## config.mk

```make
export PLATFORM = ihp-sg13g2
export DESIGN_NAME = pe_nin_mout
export DESIGN_NICKNAME = d
export VERILOG_FILES = /design/src/rtl/defines_pkg.sv /design/src/rtl/pe_op_alu.sv /design/src/rtl/pe_nin_mout.sv
export SDC_FILE = /design/constraint.sdc
export NUM_CORES = 1
export LEC_CHECK = 0
export BUFFER_PORTS_ARGS = -buffer_cell sg13g2_buf_2
export CAP_MARGIN = 10
export CORE_MARGIN = 25
export CORE_UTILIZATION = 37
export CTS_CLUSTER_SIZE = 4
export DETAILED_ROUTE_END_ITERATION = 10
export SKIP_CTS_REPAIR_TIMING = 1
export SLEW_MARGIN = 20
export SYNTH_ARGS = -nofsm -noshare
export SYNTH_HDL_FRONTEND = slang
export SYNTH_SLANG_ARGS = --single-unit
```

## constraint.sdc

```tcl
create_clock -name clk -period 2.55 [get_ports clk]
set_input_delay 0.255 -clock clk [delete_from_list [all_inputs] [get_ports clk]]
set_output_delay 0.255 -clock clk [all_outputs]
set_load 0.05 [all_outputs]
```

## src/rtl/defines_pkg.sv

```systemverilog
// defines_pkg: shared dataflow fabric types
package defines_pkg;
   typedef enum logic [2:0] {
      OP_OR  = 3'd0,
      OP_AND = 3'd1,
      OP_XOR = 3'd2,
      OP_ADD = 3'd3,
      OP_MAX = 3'd4,
      OP_MIN = 3'd5
   } pe_op_e;
endpackage

```

## src/rtl/pe_op_alu.sv

```systemverilog
// pe_op_alu: combinational reduction of N_IN operands selected by op_mode
module pe_op_alu
   import defines_pkg::*;
#(
   parameter int WIDTH = 16,
   parameter int N_IN  = 2
) (
   input  logic [2:0]            op_mode,
   input  logic [N_IN*WIDTH-1:0] data_in,
   output logic [WIDTH-1:0]      result
);
   logic [WIDTH-1:0] r_or, r_and, r_xor, r_add, r_max, r_min, w;
   always_comb begin
      r_or  = '0;
      r_and = '1;
      r_xor = '0;
      r_add = '0;
      r_max = '0;
      r_min = '1;
      w     = '0;
      for (int i = 0; i < N_IN; i++) begin
         w     = data_in[i*WIDTH +: WIDTH];
         r_or  = r_or | w;
         r_and = r_and & w;
         r_xor = r_xor ^ w;
         r_add = r_add + w;
         r_max = w > r_max ? w : r_max;
         r_min = w < r_min ? w : r_min;
      end
   end
   // unused codes 6-7 fall through to OR
   assign result = op_mode == OP_AND ? r_and :
                   op_mode == OP_XOR ? r_xor :
                   op_mode == OP_ADD ? r_add :
                   op_mode == OP_MAX ? r_max :
                   op_mode == OP_MIN ? r_min : r_or;
endmodule

```

## src/rtl/pe_nin_mout.sv

```systemverilog
// pe_nin_mout: N-input join, op ALU, elastic LATENCY-deep pipe, N-output fork
module pe_nin_mout
   import defines_pkg::*;
#(
   parameter int WIDTH   = 16,
   parameter int N_IN    = 2,
   parameter int N_OUT   = 2,
   parameter int LATENCY = 15
) (
   input  logic                           clk,
   input  logic                           rst,
   input  logic                           in_valid,
   output logic                           in_ready,
   input  logic [N_IN*WIDTH-1:0]          data_in,
   input  logic [2:0]                     op_mode,
   output logic [N_OUT-1:0]               out_valid,
   input  logic [N_OUT-1:0]               out_ready,
   output logic [N_OUT*WIDTH-1:0]         data_out,
   output logic [$clog2(LATENCY+1)-1:0]   occupancy
);
   localparam int OW = $clog2(LATENCY + 1);
   logic [LATENCY-1:0] valid, adv;
   logic [WIDTH-1:0]   data [LATENCY];
   logic [N_OUT-1:0]   done;
   logic [WIDTH-1:0]   alu_result;
   logic               accept, retire, run;
   pe_op_alu #(.WIDTH(WIDTH), .N_IN(N_IN)) u_alu (
      .op_mode (op_mode),
      .data_in (data_in),
      .result  (alu_result)
   );
   assign retire    = valid[LATENCY-1] & (&(done | out_ready));
   assign accept    = in_valid & in_ready;
   assign in_ready  = adv[0];
   assign out_valid = {N_OUT{valid[LATENCY-1]}} & ~done;
   assign data_out  = {N_OUT{data[LATENCY-1]}};
   // a stage may load if any stage from it to the head is empty or the head retires
   always_comb begin
      run = retire;
      adv = '0;
      for (int k = LATENCY - 1; k >= 0; k--) begin
         run    = run | ~valid[k];
         adv[k] = run;
      end
   end
   always_ff @(posedge clk)
      if (rst) begin
         valid     <= '0;
         done      <= '0;
         occupancy <= '0;
         for (int k = 0; k < LATENCY; k++) data[k] <= '0;
      end else begin
         if (adv[0]) valid[0] <= accept;
         if (adv[0] & accept) data[0] <= alu_result;
         for (int k = 1; k < LATENCY; k++) begin
            if (adv[k]) valid[k] <= valid[k-1];
            if (adv[k] & valid[k-1]) data[k] <= data[k-1];
         end
         done      <= retire ? '0 : done | (out_valid & out_ready);
         occupancy <= occupancy + OW'(accept) - OW'(retire);
      end
endmodule
```

=== Word-level counts from Yosys, hierarchy flattened ===
Memory sizes are Yosys's and may differ from the RTL's.
Cells that the tools add are included.

* Add/sub/neg operators: 3
* Reductions and logical operators: 2
* $lt $le $gt $ge: 4
* Bitwise logic cells: 70
* Equal/unequal tests: 5
* Muxes and demuxes: 71

{| class="wikitable"
|+ Operators with widths
! kind !! count
|-
| $mux 16 || 24
|-
| $mux 1 || 47
|-
| $or 1x1->1 || 30
|-
| $and 1x1->1 || 17
|-
| $add 16x16->16 || 1
|-
| $and 16x16->16 || 1
|-
| $gt 16x1->1 const B || 1
|-
| $gt 16x16->1 || 1
|-
| $lt 16x16->1 || 1
|-
| $lt 16x16->1 const B || 1
|-
| $or 16x16->16 || 1
|-
| $xor 16x16->16 || 1
|-
| $not 1->1 || 15
|-
| $eq 3x2->1 const B || 2
|-
| $eq 3x3->1 const B || 2
|-
| $add 4x1->4 || 1
|-
| $and 2x2->2 || 2
|-
| $or 2x2->2 || 2
|-
| $sub 4x1->4 || 1
|-
| $eq 3x1->1 const B || 1
|-
| $not 2->2 || 1
|-
| $reduce_and 2->1 || 1
|-
| $reduce_or 2->1 || 1
|}

* Register bits: 21
* Memories: 1
* Output and inout port bits: 39
* Bits in writable memories: 240
* Input port bits: 40

{| class="wikitable"
|+ Memories
! memory !! words !! bits a word !! read ports !! clocked after memory_dff !! wr ports !! line !! RTL
|-
| data || 15 || 16 || 15 || 0 || 15 || pe_nin_mout.sv:23 || <nowiki>logic [WIDTH-1:0] data [LATENCY];</nowiki>
|}

=== Longest topological paths before layout ===
Gate-level depths: netlist of the first run.

* Word-level depth: 24
* Gate-level depth with buffers: 14
* Gate-level depth less buffers: 10

=== Modules after synthesis ===
From an unflattened synthesis of the first run, not the netlist that was laid out.

* Cells, all modules: 1473
* Area total of the unflattened synthesis: 24827.1 um^2

{| class="wikitable"
|+ By module, submodules not included
! module !! cells each !! area each (um^2) !! instances !! sequential area each (um^2)
|-
| pe_nin_mout || 1070 || 20698.0 || 1 || 12786.1
|-
| pe_op_alu || 403 || 4129.1 || 1 || 0.0
|}

=== Least setup slack after synthesis of the first run ===
OpenSTA, ideal clock, no wires.

* Kind: input-to-reg
* Start point: input port data_in[9]
* End point: memory data[0][12]
* Path buffers: 4
* Slack: 694 ps
* Arrival: 1732 ps
* Stages on the path: 14
* Required time: 2426 ps
* Library setup time: 124 ps
* Path through: buf_2 > xor2_1 > nor4_1 > nand4_1 > a21oi_1 > o21ai_1 > nand3_1 > buf_4 > mux2_1 > buf_4 > buf_16 > a221oi_1 > nand4_1 > a21oi_1

{| class="wikitable"
|+ RTL lines
! what !! line !! RTL
|-
| from (decl) || pe_nin_mout.sv:14 || <nowiki>input logic [N_IN*WIDTH-1:0] data_in,</nowiki>
|-
| to (decl) || pe_nin_mout.sv:23 ||
|}

=== Worst setup path after layout of the first run ===
* Start point: register valid[10]
* End point: output port in_ready

* Word-level cells in the longest chain between the ends: 12

{| class="wikitable"
|+ Ends and longest elaborated chain
! what !! line !! RTL
|-
| from (decl) || pe_nin_mout.sv:22 || <nowiki>logic [LATENCY-1:0] valid, adv;</nowiki>
|-
| from (signal, indexed assignment) || pe_nin_mout.sv:56 || <nowiki>if (adv[k]) valid[k] <= valid[k-1];</nowiki>
|-
| $not 1->1 || pe_nin_mout.sv:42 || <nowiki>run = run | ~valid[k];</nowiki>
|-
| $or 1x1->1 (11 in series) || pe_nin_mout.sv:42 ||
|-
| to (decl) || pe_nin_mout.sv:13 || <nowiki>output logic in_ready,</nowiki>
|}

No other way between the ends.

==> flow_metrics.tcl, run 1 <==
set metrics [dict create \
    tns_ps 0 \
    hold_start "rst" \
    postRouteAntennaNets 0 \
    timing.final.crit_share_pct 87.67 \
    clk_latency_ps 400 \
    timing.hold.worst.class "in -> reg" \
    drt_first_iter_violations 582 \
    synth_largest_area_cell "dfrbpq_1" \
    leakage_nw 2233 \
    tightestPinTransition_ps 510.0 \
    ys_seq_elements 261 \
    fp.dieH_um 303.7 \
    cpPeakStageDelay_ps 330 \
    cts.clk_slew.worst_paths_ps 20 \
    wire_per_inst_um 21.66 \
    taps 0 \
    setup_ws_ps 314.4 \
    cp.depth 8 \
    swShare_pct 15.83 \
    n_fill_cell 3630 \
    die_area_mm2 0.09226 \
    arrival_ps 1980 \
    yosysSeqAreaShare_pct 53.68 \
    routabilityCongestion 0.5224 \
    pwr-share-clk_pct 54.5 \
    chipWidth_um 303.7 \
    critPathBufInv 3 \
    worstReg2RegStart "valid[14]$_SDFFE_PP0P_" \
    crit_type "reg -> out" \
    first_pass_iters 5 \
    synth.top_cell.area_share_pct 53.68 \
    finalClockSkew_ps 18.28 \
    synth-main-ff-cell "dfrbpq_1" \
    synth.avg_cell_area_um2 15.36 \
    dp_slack_ps 293.5 \
    dp_cells 1863 \
    core-area_mm2 0.06311 \
    areaGrowthSynthToFinish_pct 27.83 \
    synthTopCellsByArea "dfrbpq_1, nand2_1, a21oi_1, buf_1, a22oi_1" \
    wirelength_um 42490 \
    via_per_inst 5.515 \
    synth_cell_types 33 \
    track_usage_pct 6.014 \
    stdcell_count 1962 \
    io_buffer_count 78 \
    fp-row-count 66 \
    synth_area_mm2 0.02382 \
    crit_path_cell_trace "inv_1, nor4_1, nand4_1, nor2_1, nand2_1, inv_1, nand2_1, buf_2" \
    fmax_ghz 0.4473 \
    drv_fanout 1 \
    crit_required_ps 2300 \
    cts-root-buf "buf_8" \
    numCtsBuffers 83 \
    violations "fanout limit" \
    drc_errors 0 \
    switching_power_w 0.002110 \
    initial_core_util_pct 37.75 \
    grt_max_degree 17 \
    critPathTopFamily "simple AND/OR/NAND/NOR gates" \
    antenna_found_initial 0 \
    cp-start-kind "register" \
    via_count 10820 \
    nets 1988 \
    cpMaxStageDelayCell "nor4_1" \
    p_per_area_mw_per_mm2 437.6 \
    place_hpwl_um 32460 \
    maxCapViolCount 0 \
    p_comb_share_pct 3.4 \
    multi_input_area_mm2 0.009208 \
    slew_headroom_pct 79.66 \
    rr_worst_depth 9 \
    cts_buffer_depth 3 \
    status "finished, violations left" \
    cts_tree "done" \
    cp-startpoint "valid[10]$_SDFFE_PP0P_" \
    finalSetupViolCount 0 \
    peakVddDrop_mv 8.953 \
    timing.rr.end "data[0][10]$_SDFFCE_PN0P_" \
    cp_max_fo 6 \
    power_frac_seq_pct 42.2 \
    htreeDepth 4 \
    drive_above_1_share_pct 9.225 \
    drv_slew 0 \
    fin_hold_ws_ps 44.78 \
    grt_pass1_vias 11216 \
    r2r_slack_ps 440 \
    timing.final.hold_violations 0 \
    cp-end-kind "output port" \
    grt_pass1_wl_um 69570 \
    grt_overflow 0 \
    fin_crit_ps 2236 \
    grt_setup_unrepaired "false" \
    ys_warn_count 2 \
    num_antenna_cells 0 \
    syn_inst 1551 \
    cp-endpoint "in_ready" \
    regArea_mm2 0.01279 \
    intPower_w 0.01121 \
    clock_sinks 261 \
    ios 79 \
]
[area by class of cell]
cell class / instances / area share (%)
inverters: 105 / 1.877
tie cells: 261 / 6.220
clock inverters: 2 / 0.04171
clock buffers: 97 / 14.38
repair buffers: 201 / 5.261
flip-flops and latches: 261 / 41.99
multi-input cells: 1035 / 30.24
[logic make-up after synthesis]
logic type / after synthesis / share of synthesized area (%)
AND/OR/NAND/NOR: 604 / 20.02
AO/OA/AOI/OAI: 397 / 16.33
flip-flops: 261 / 53.68
buffers and inverters: 254 / 7.648
XOR/XNOR: 19 / 1.158
multiplexers: 15 / 1.143
other: 1 / 0.03047
[placed cells by master (no fill, tap or decap), types with 2 or more instances in the layout]
cell type,synthesis,layout
nand2_1,389,389
dfrbpq_1,261,261
tiehi,1,261
a21oi_1,224,224
buf_1,120,122
inv_1,105,106
buf_16,1,96
buf_2,20,79
a22oi_1,76,76
nor2_1,65,65
o21ai_1,65,65
and2_1,26,26
nand3_1,24,24
nor3_1,21,21
a221oi_1,19,19
nand4_1,17,17
nand2b_1,16,16
mux2_1,15,15
nor2b_1,13,13
a21o_1,12,12
xor2_1,11,11
or2_1,10,10
xnor2_1,8,8
nor4_1,6,6
and3_1,5,5
nand3b_1,4,4
and4_1,3,3
nor2_2,2,2
or4_1,2,2
[metrics by stage]
step                cell area, µm²  power [W]  utilization [%]
detailed placement           26060   0.006091            41.30
CTS                          30450    0.01338            48.25
global route                 30450    0.01362            48.25
finish                       30450    0.01333            48.25
floorplan                    25710   0.005988                -
global placement             26060   0.006088            41.30
[state kept, by name, summed over array words and instances (netlist names)]
register,cells
done,2
valid,15
occupancy,4
data,240
[metal layers]
layer | wire length [µm] | vias up | track usage, %
Metal1 | - | 5914 | -
Metal3 | 16630 | 161 | 8.805
Metal4 | 860 | 2 | 0.03663
Metal2 | 24960 | 4743 | 15.95
Metal5 | 37 | - | 0
[synthesized netlist by cell type (12+ instances only)]
library cell	n
nand2_1	389
dfrbpq_1	261
a21oi_1	224
buf_1	120
inv_1	105
a22oi_1	76
nor2_1	65
o21ai_1	65
and2_1	26
nand3_1	24
nor3_1	21
buf_2	20
a221oi_1	19
nand4_1	17
nand2b_1	16
mux2_1	15
nor2b_1	13
a21o_1	12
[worst reg2reg max path, stage by stage (launching register included)]
cell,delay [ps]
dfrbpq_1,240
and2_1,120
o21ai_1,130
nor2_2,160
nand4_1,240
o21ai_1,460
buf_1,280
a21oi_1,80
and2_1,110
a221oi_1,140
[power groups by stage]
stage               logic, W  clock network (W)  registers, W
finish              0.000449            0.00726       0.00562
global route        0.000500            0.00750       0.00562
CTS                 0.000436            0.00732       0.00562
detailed placement  0.000433                  0       0.00566
global placement    0.000431                  0       0.00566
floorplan           0.000334                  0       0.00565
[worst min path at each step]
stage | end | cells after the start
detailed placement | data[0][64]$_SDFFCE_PN0P_ | 2
global placement | data[0][113]$_SDFFCE_PN0P_ | 2
global route | occupancy[2]$_SDFF_PP0_ | 2
finish | occupancy[2]$_SDFF_PP0_ | 2
floorplan | data[0][9]$_SDFFCE_PN0P_ | 2
CTS | occupancy[2]$_SDFF_PP0_ | 2
(Power assumes the default switching activity.)
==> run 2: changes to the inputs <==
--- a/config.mk
+++ b/config.mk
@@ -9,2 +9,4 @@
 export CAP_MARGIN = 10
+export CELL_PAD_IN_SITES_DETAIL_PLACEMENT = 0
+export CELL_PAD_IN_SITES_GLOBAL_PLACEMENT = 1
 export CORE_MARGIN = 25
@@ -13,2 +15,3 @@
 export DETAILED_ROUTE_END_ITERATION = 10
+export PLACE_DENSITY_LB_ADDON = 0.1
 export SKIP_CTS_REPAIR_TIMING = 1
==> constraint.sdc (replaced) <==
create_clock -name clk -period 2.55 [get_ports clk]
set_input_delay 0.3825 -clock clk [delete_from_list [all_inputs] [get_ports clk]]
set_output_delay 0.3825 -clock clk [all_outputs]
set_load 0.05 [all_outputs]
==> flow_metrics.tcl, run 2 (synthesized netlist as in run 1, its figures left out) <==
set metrics [dict create \
    status "finished, violations left" \
    violations "fanout limit" \
    maxCapViolCount 0 \
    hold_end "done[1]$_SDFF_PP0_" \
    finalClockSkew_ps 13.77 \
    peakVddDrop_mv 10.21 \
    drc_errors 0 \
    cts-root-buf "buf_8" \
    grt_pass1_vias 11566 \
    final_cell_mix "nand2_1, dfrbpq_1, tiehi, a21oi_1, buf_1" \
    areaGrowthSynthToFinish_pct 27.95 \
    rr_worst_depth 10 \
    wl_metal4_um 834 \
    final_common_cell "nand2_1" \
    hold_depth 3 \
    crit_path_cell_trace "and2_1, o21ai_1, nor2_2, nand4_1, nor2_1, nand2_1, inv_1, nand2_1, buf_2" \
    n_fill_cell 3753 \
    drv_fanout 1 \
    tns_ps 0 \
    routabilityCongestion 0.4944 \
    cp-start-kind "register" \
    core-area_mm2 0.06311 \
    p_comb_share_pct 3.4 \
    io_buffer_count 78 \
    finalSetupViolCount 0 \
    pwr-share-clk_pct 54.6 \
    htreeDepth 4 \
    first_pass_iters 5 \
    postRouteAntennaNets 0 \
    via_per_inst 5.517 \
    fp.dieH_um 303.7 \
    wirelength_um 46760 \
    chipWidth_um 303.7 \
    ios 79 \
    grt_setup_unrepaired "false" \
    crit_required_ps 2170 \
    wl_metal3_um 20290 \
    grt_pass1_wl_um 74460 \
    switching_power_w 0.002170 \
    top_regs "data x240, valid x15, occupancy x4" \
    cts_buffer_depth 3 \
    r2r_slack_ps 520 \
    via_count 10835 \
    cp_max_fo 8 \
    drv_slew 0 \
    num_antenna_cells 0 \
    initial_core_util_pct 37.75 \
    slew_headroom_pct 79.14 \
    nets 1990 \
    intPower_w 0.01121 \
    wire_per_inst_um 23.81 \
    fmax_ghz 0.4395 \
    timing.hold.worst.class "in -> reg" \
    power_frac_seq_pct 42.0 \
    crit_type "reg -> out" \
    cpMostUsedCell "nand2_1" \
    cts.clk_slew.worst_paths_ps 20 \
    leakage_nw 2208 \
    setup_ws_ps 274.9 \
    drt_first_iter_violations 473 \
    timing.final.crit_share_pct 89.22 \
    cp-end-kind "output port" \
    timing.rr.end "data[0][1]$_SDFFCE_PN0P_" \
    largest_register_ffs 240 \
    cpPeakStageDelay_ps 240 \
    track_usage_pct 6.601 \
    p_per_area_mw_per_mm2 439.1 \
    worstReg2RegStart "valid[14]$_SDFFE_PP0P_" \
    multi_input_area_mm2 0.009219 \
    regArea_mm2 0.01279 \
    die_area_mm2 0.09226 \
    numCtsBuffers 83 \
    arrival_ps 1890 \
    fin_util_pct 48.30 \
    grt_overflow 0 \
    antenna_found_initial 0 \
    cts_tree "done" \
    cpMaxStageDelayCell "dfrbpq_1" \
    top_layer "Metal5" \
    timing.final.hold_violations 0 \
    fin_crit_ps 2275 \
    fp-row-count 66 \
    place_hpwl_um 36110 \
    clk_latency_ps 390 \
    swShare_pct 16.21 \
    hold_start "out_ready[1]" \
    taps 0 \
    top_register "data" \
    clock_sinks 261 \
    grt_max_degree 17 \
    drive_above_1_share_pct 9.369 \
    metal2_length_um 25610 \
    tightestPinTransition_ps 523.1 \
    dp_slack_ps 191.9 \
]
[run 2: cell types whose count changed in the layout (fill, tap and decap cells not counted), sizes merged]
cell	previous run	this run
buf	298	300
[run 2: how the worst max path moves through the flow]
stage,startpoint,end,depth (start not counted)
after CTS,valid[10]$_SDFFE_PP0P_,in_ready,8
after detailed placement,data_in[15],data[0][1]$_SDFFCE_PN0P_,12
final,valid[14]$_SDFFE_PP0P_,in_ready,9
after floorplan,data_in[9],data[0][12]$_SDFFCE_PN0P_,14
after global placement,data_in[15],data[0][1]$_SDFFCE_PN0P_,12
after global routing,valid[14]$_SDFFE_PP0P_,in_ready,9
[run 2: power groups by stage]
stage / Combinational (W) / Sequential [W] / Clock (W)
floorplan: 0.000334 / 0.00565 / 0
finish: 0.000455 / 0.00562 / 0.00731
detailed placement: 0.000448 / 0.00566 / 0
global placement: 0.000449 / 0.00566 / 0
CTS: 0.000450 / 0.00562 / 0.00739
global route: 0.000510 / 0.00562 / 0.00760
[run 2: cell type report]
type                    count  share of cell area [%]
flip-flops and latches    261                   41.95
multi-input cells        1035                   30.24
clock buffers              97                   14.36
tie cells                 261                   6.214
repair buffers            203                   5.315
inverters                 105                   1.875
clock inverters             2                 0.04167
[run 2: per-stage QoR]
step | area [µm²] | cells | total power [W] | hold slack [ps]
after floorplan | 25710 | 1811 | 0.005988 | 262.8
after detailed placement | 26080 | 1865 | 0.006105 | 284.1
final | 30480 | 1964 | 0.01339 | 207.3
after CTS | 30470 | 1964 | 0.01345 | 163.6
after global routing | 30480 | 1964 | 0.01373 | 187.9
after global placement | 26080 | 1865 | 0.006106 | 282.8
[run 2: per-layer routing]
metal	up-vias	track usage, %
Metal2	4750	16.28
Metal1	5929	-
Metal5	-	0
Metal3	152	10.63
Metal4	4	0.05494
[run 2: critical path, delay by kind of cell (launching register included)]
| family | cells | cell delay [ps] |
|---|---|---|
| AO/OA/AOI/OAI | 1 | 90 |
| AND/OR/NAND/NOR | 6 | 930 |
| flip-flops | 1 | 240 |
| buffers and inverters | 2 | 240 |
==> run 3: changes to the inputs <==
Settings changed: SETUP_SLACK_MARGIN from default to 0.4.
==> flow_metrics.tcl, run 3 (synthesized netlist as in run 1, its figures left out) <==
set metrics [dict create \
    status "finished, violations left" \
    violations "fanout limit" \
    wire_per_inst_um 23.75 \
    track_usage_pct 6.601 \
    cts_buffer_depth 3 \
    numCtsBuffers 83 \
    first_pass_iters 5 \
    crit_required_ps 2170 \
    chipWidth_um 303.7 \
    grt_setup_unrepaired "true" \
    top_regs "data x240, valid x15, occupancy x4" \
    fin_hold_ws_ps 208.1 \
    timing.final.hold_violations 0 \
    place_area_mm2 0.02608 \
    hold_start "out_ready[1]" \
    ios 79 \
    tns_ps 0 \
    cp-end-kind "output port" \
    place_hpwl_um 36110 \
    antenna_found_initial 0 \
    fp-row-count 66 \
    grt_pass1_vias 11566 \
    via_per_inst 5.500 \
    routabilityCongestion 0.4944 \
    cp-startpoint "valid[14]$_SDFFE_PP0P_" \
    largest_register_ffs 240 \
    tightestPinTransition_ps 503.4 \
    worstReg2RegStart "valid[14]$_SDFFE_PP0P_" \
    cpMostUsedCell "nand2_2" \
    cts_tree "done" \
    grt_overflow 0 \
    arrival_ps 1700 \
    cpPeakStageDelay_ps 240 \
    die_area_mm2 0.09226 \
    wl_metal4_um 894 \
    cts-root-buf "buf_8" \
    crit_path_cell_trace "and2_1, o21ai_1, nor2_2, nand4_1, nor2_1, nand2_2, inv_1, nand2_2, buf_4" \
    drive_above_1_share_pct 9.538 \
    cp-start-kind "register" \
    cp_max_fo 8 \
    top_register "data" \
    timing.hold.worst.class "in -> reg" \
    fp.dieH_um 303.7 \
    power.total_w 0.01338 \
    p_per_area_mw_per_mm2 437.9 \
    final_common_cell "nand2_1" \
    fin_area_mm2 0.03056 \
    drv_slew 0 \
    finalSetupViolCount 0 \
    cts.clk_slew.worst_paths_ps 20 \
    postRouteAntennaNets 0 \
    crit_type "reg -> out" \
    fin_crit_ps 2081 \
    taps 0 \
    cpMaxStageDelayCell "dfrbpq_1" \
    clk_latency_ps 390 \
    areaGrowthSynthToFinish_pct 28.29 \
    fmax_ghz 0.4806 \
    drv_fanout 1 \
    num_antenna_cells 0 \
    drt_first_iter_violations 433 \
    metal2_length_um 25580 \
    maxCapViolCount 0 \
    clock_sinks 261 \
    drc_errors 0 \
    initial_core_util_pct 37.75 \
    slew_headroom_pct 79.93 \
    peakVddDrop_mv 10.21 \
    core-area_mm2 0.06311 \
    grt_pass1_wl_um 74460 \
    nets 1997 \
    leakage_nw 2203 \
    wl_metal3_um 20330 \
    via_count 10840 \
    wirelength_um 46800 \
    grt_max_degree 17 \
    timing.final.crit_share_pct 81.59 \
    io_buffer_count 78 \
    critPathBufInv 2 \
    top_layer "Metal4" \
    critPathTopFamily "simple AND/OR/NAND/NOR gates" \
    final_cell_mix "nand2_1, dfrbpq_1, tiehi, a21oi_1, buf_1" \
    htreeDepth 4 \
    finalClockSkew_ps 14.56 \
]
==> run 3: worst min-delay path, delay by kind of cell <==
| family | cells | cell delay, ps |
|---|---|---|
| compound gates | 1 | 80 |
| buf+inv | 1 | 60 |
| simple gates | 1 | 30 |
==> run 3: layer usage <==
layer / global-route usage, % / up-vias
Metal4: 0.05494 / 0
Metal3: 10.63 / 142
Metal5: 0 / -
Metal1: - / 5949
Metal2: 16.28 / 4749
==> run 3: path summary, 6_finish.rpt <==
kind,end,slack [ps],cells after the start
worst max-delay path,in_ready,470,9
worst min-delay path,done[1]$_SDFF_PP0_,210,3
worst max register to register,data[0][118]$_SDFFCE_PN0P_,680,11
worst min register to register,data[1][99]$_SDFFCE_PP0P_,280,2
==> run 3: cell type report <==
type | count | area, µm²
Fill cell | 3752 | 32540
Sequential cell | 261 | 12790
Multi-Input combinational cell | 1035 | 9226
Clock buffer | 97 | 4378
Tie cell | 261 | 1894
Timing Repair Buffer | 210 | 1695
Inverter | 105 | 571.5
Clock inverter | 2 | 12.70
==> run 3: stage by stage <==
stage,instances,setup slack [ps],utilization (%)
final,1971,469.4,48.43
after global routing,1971,279.9,48.43
after CTS,1964,178.4,48.28
after detailed placement,1865,191.9,41.33
after global placement,1865,228.5,41.33
after floorplan,1811,566.5,-
==> run 3: power breakdown <==
part / total [W] / switching (W) / internal (W)
Clock: 0.00731 / 0.00184 / 0.00547
Combinational: 0.000457 / 0.000310 / 0.000147
Sequential: 0.00562 / 0.0000181 / 0.00560
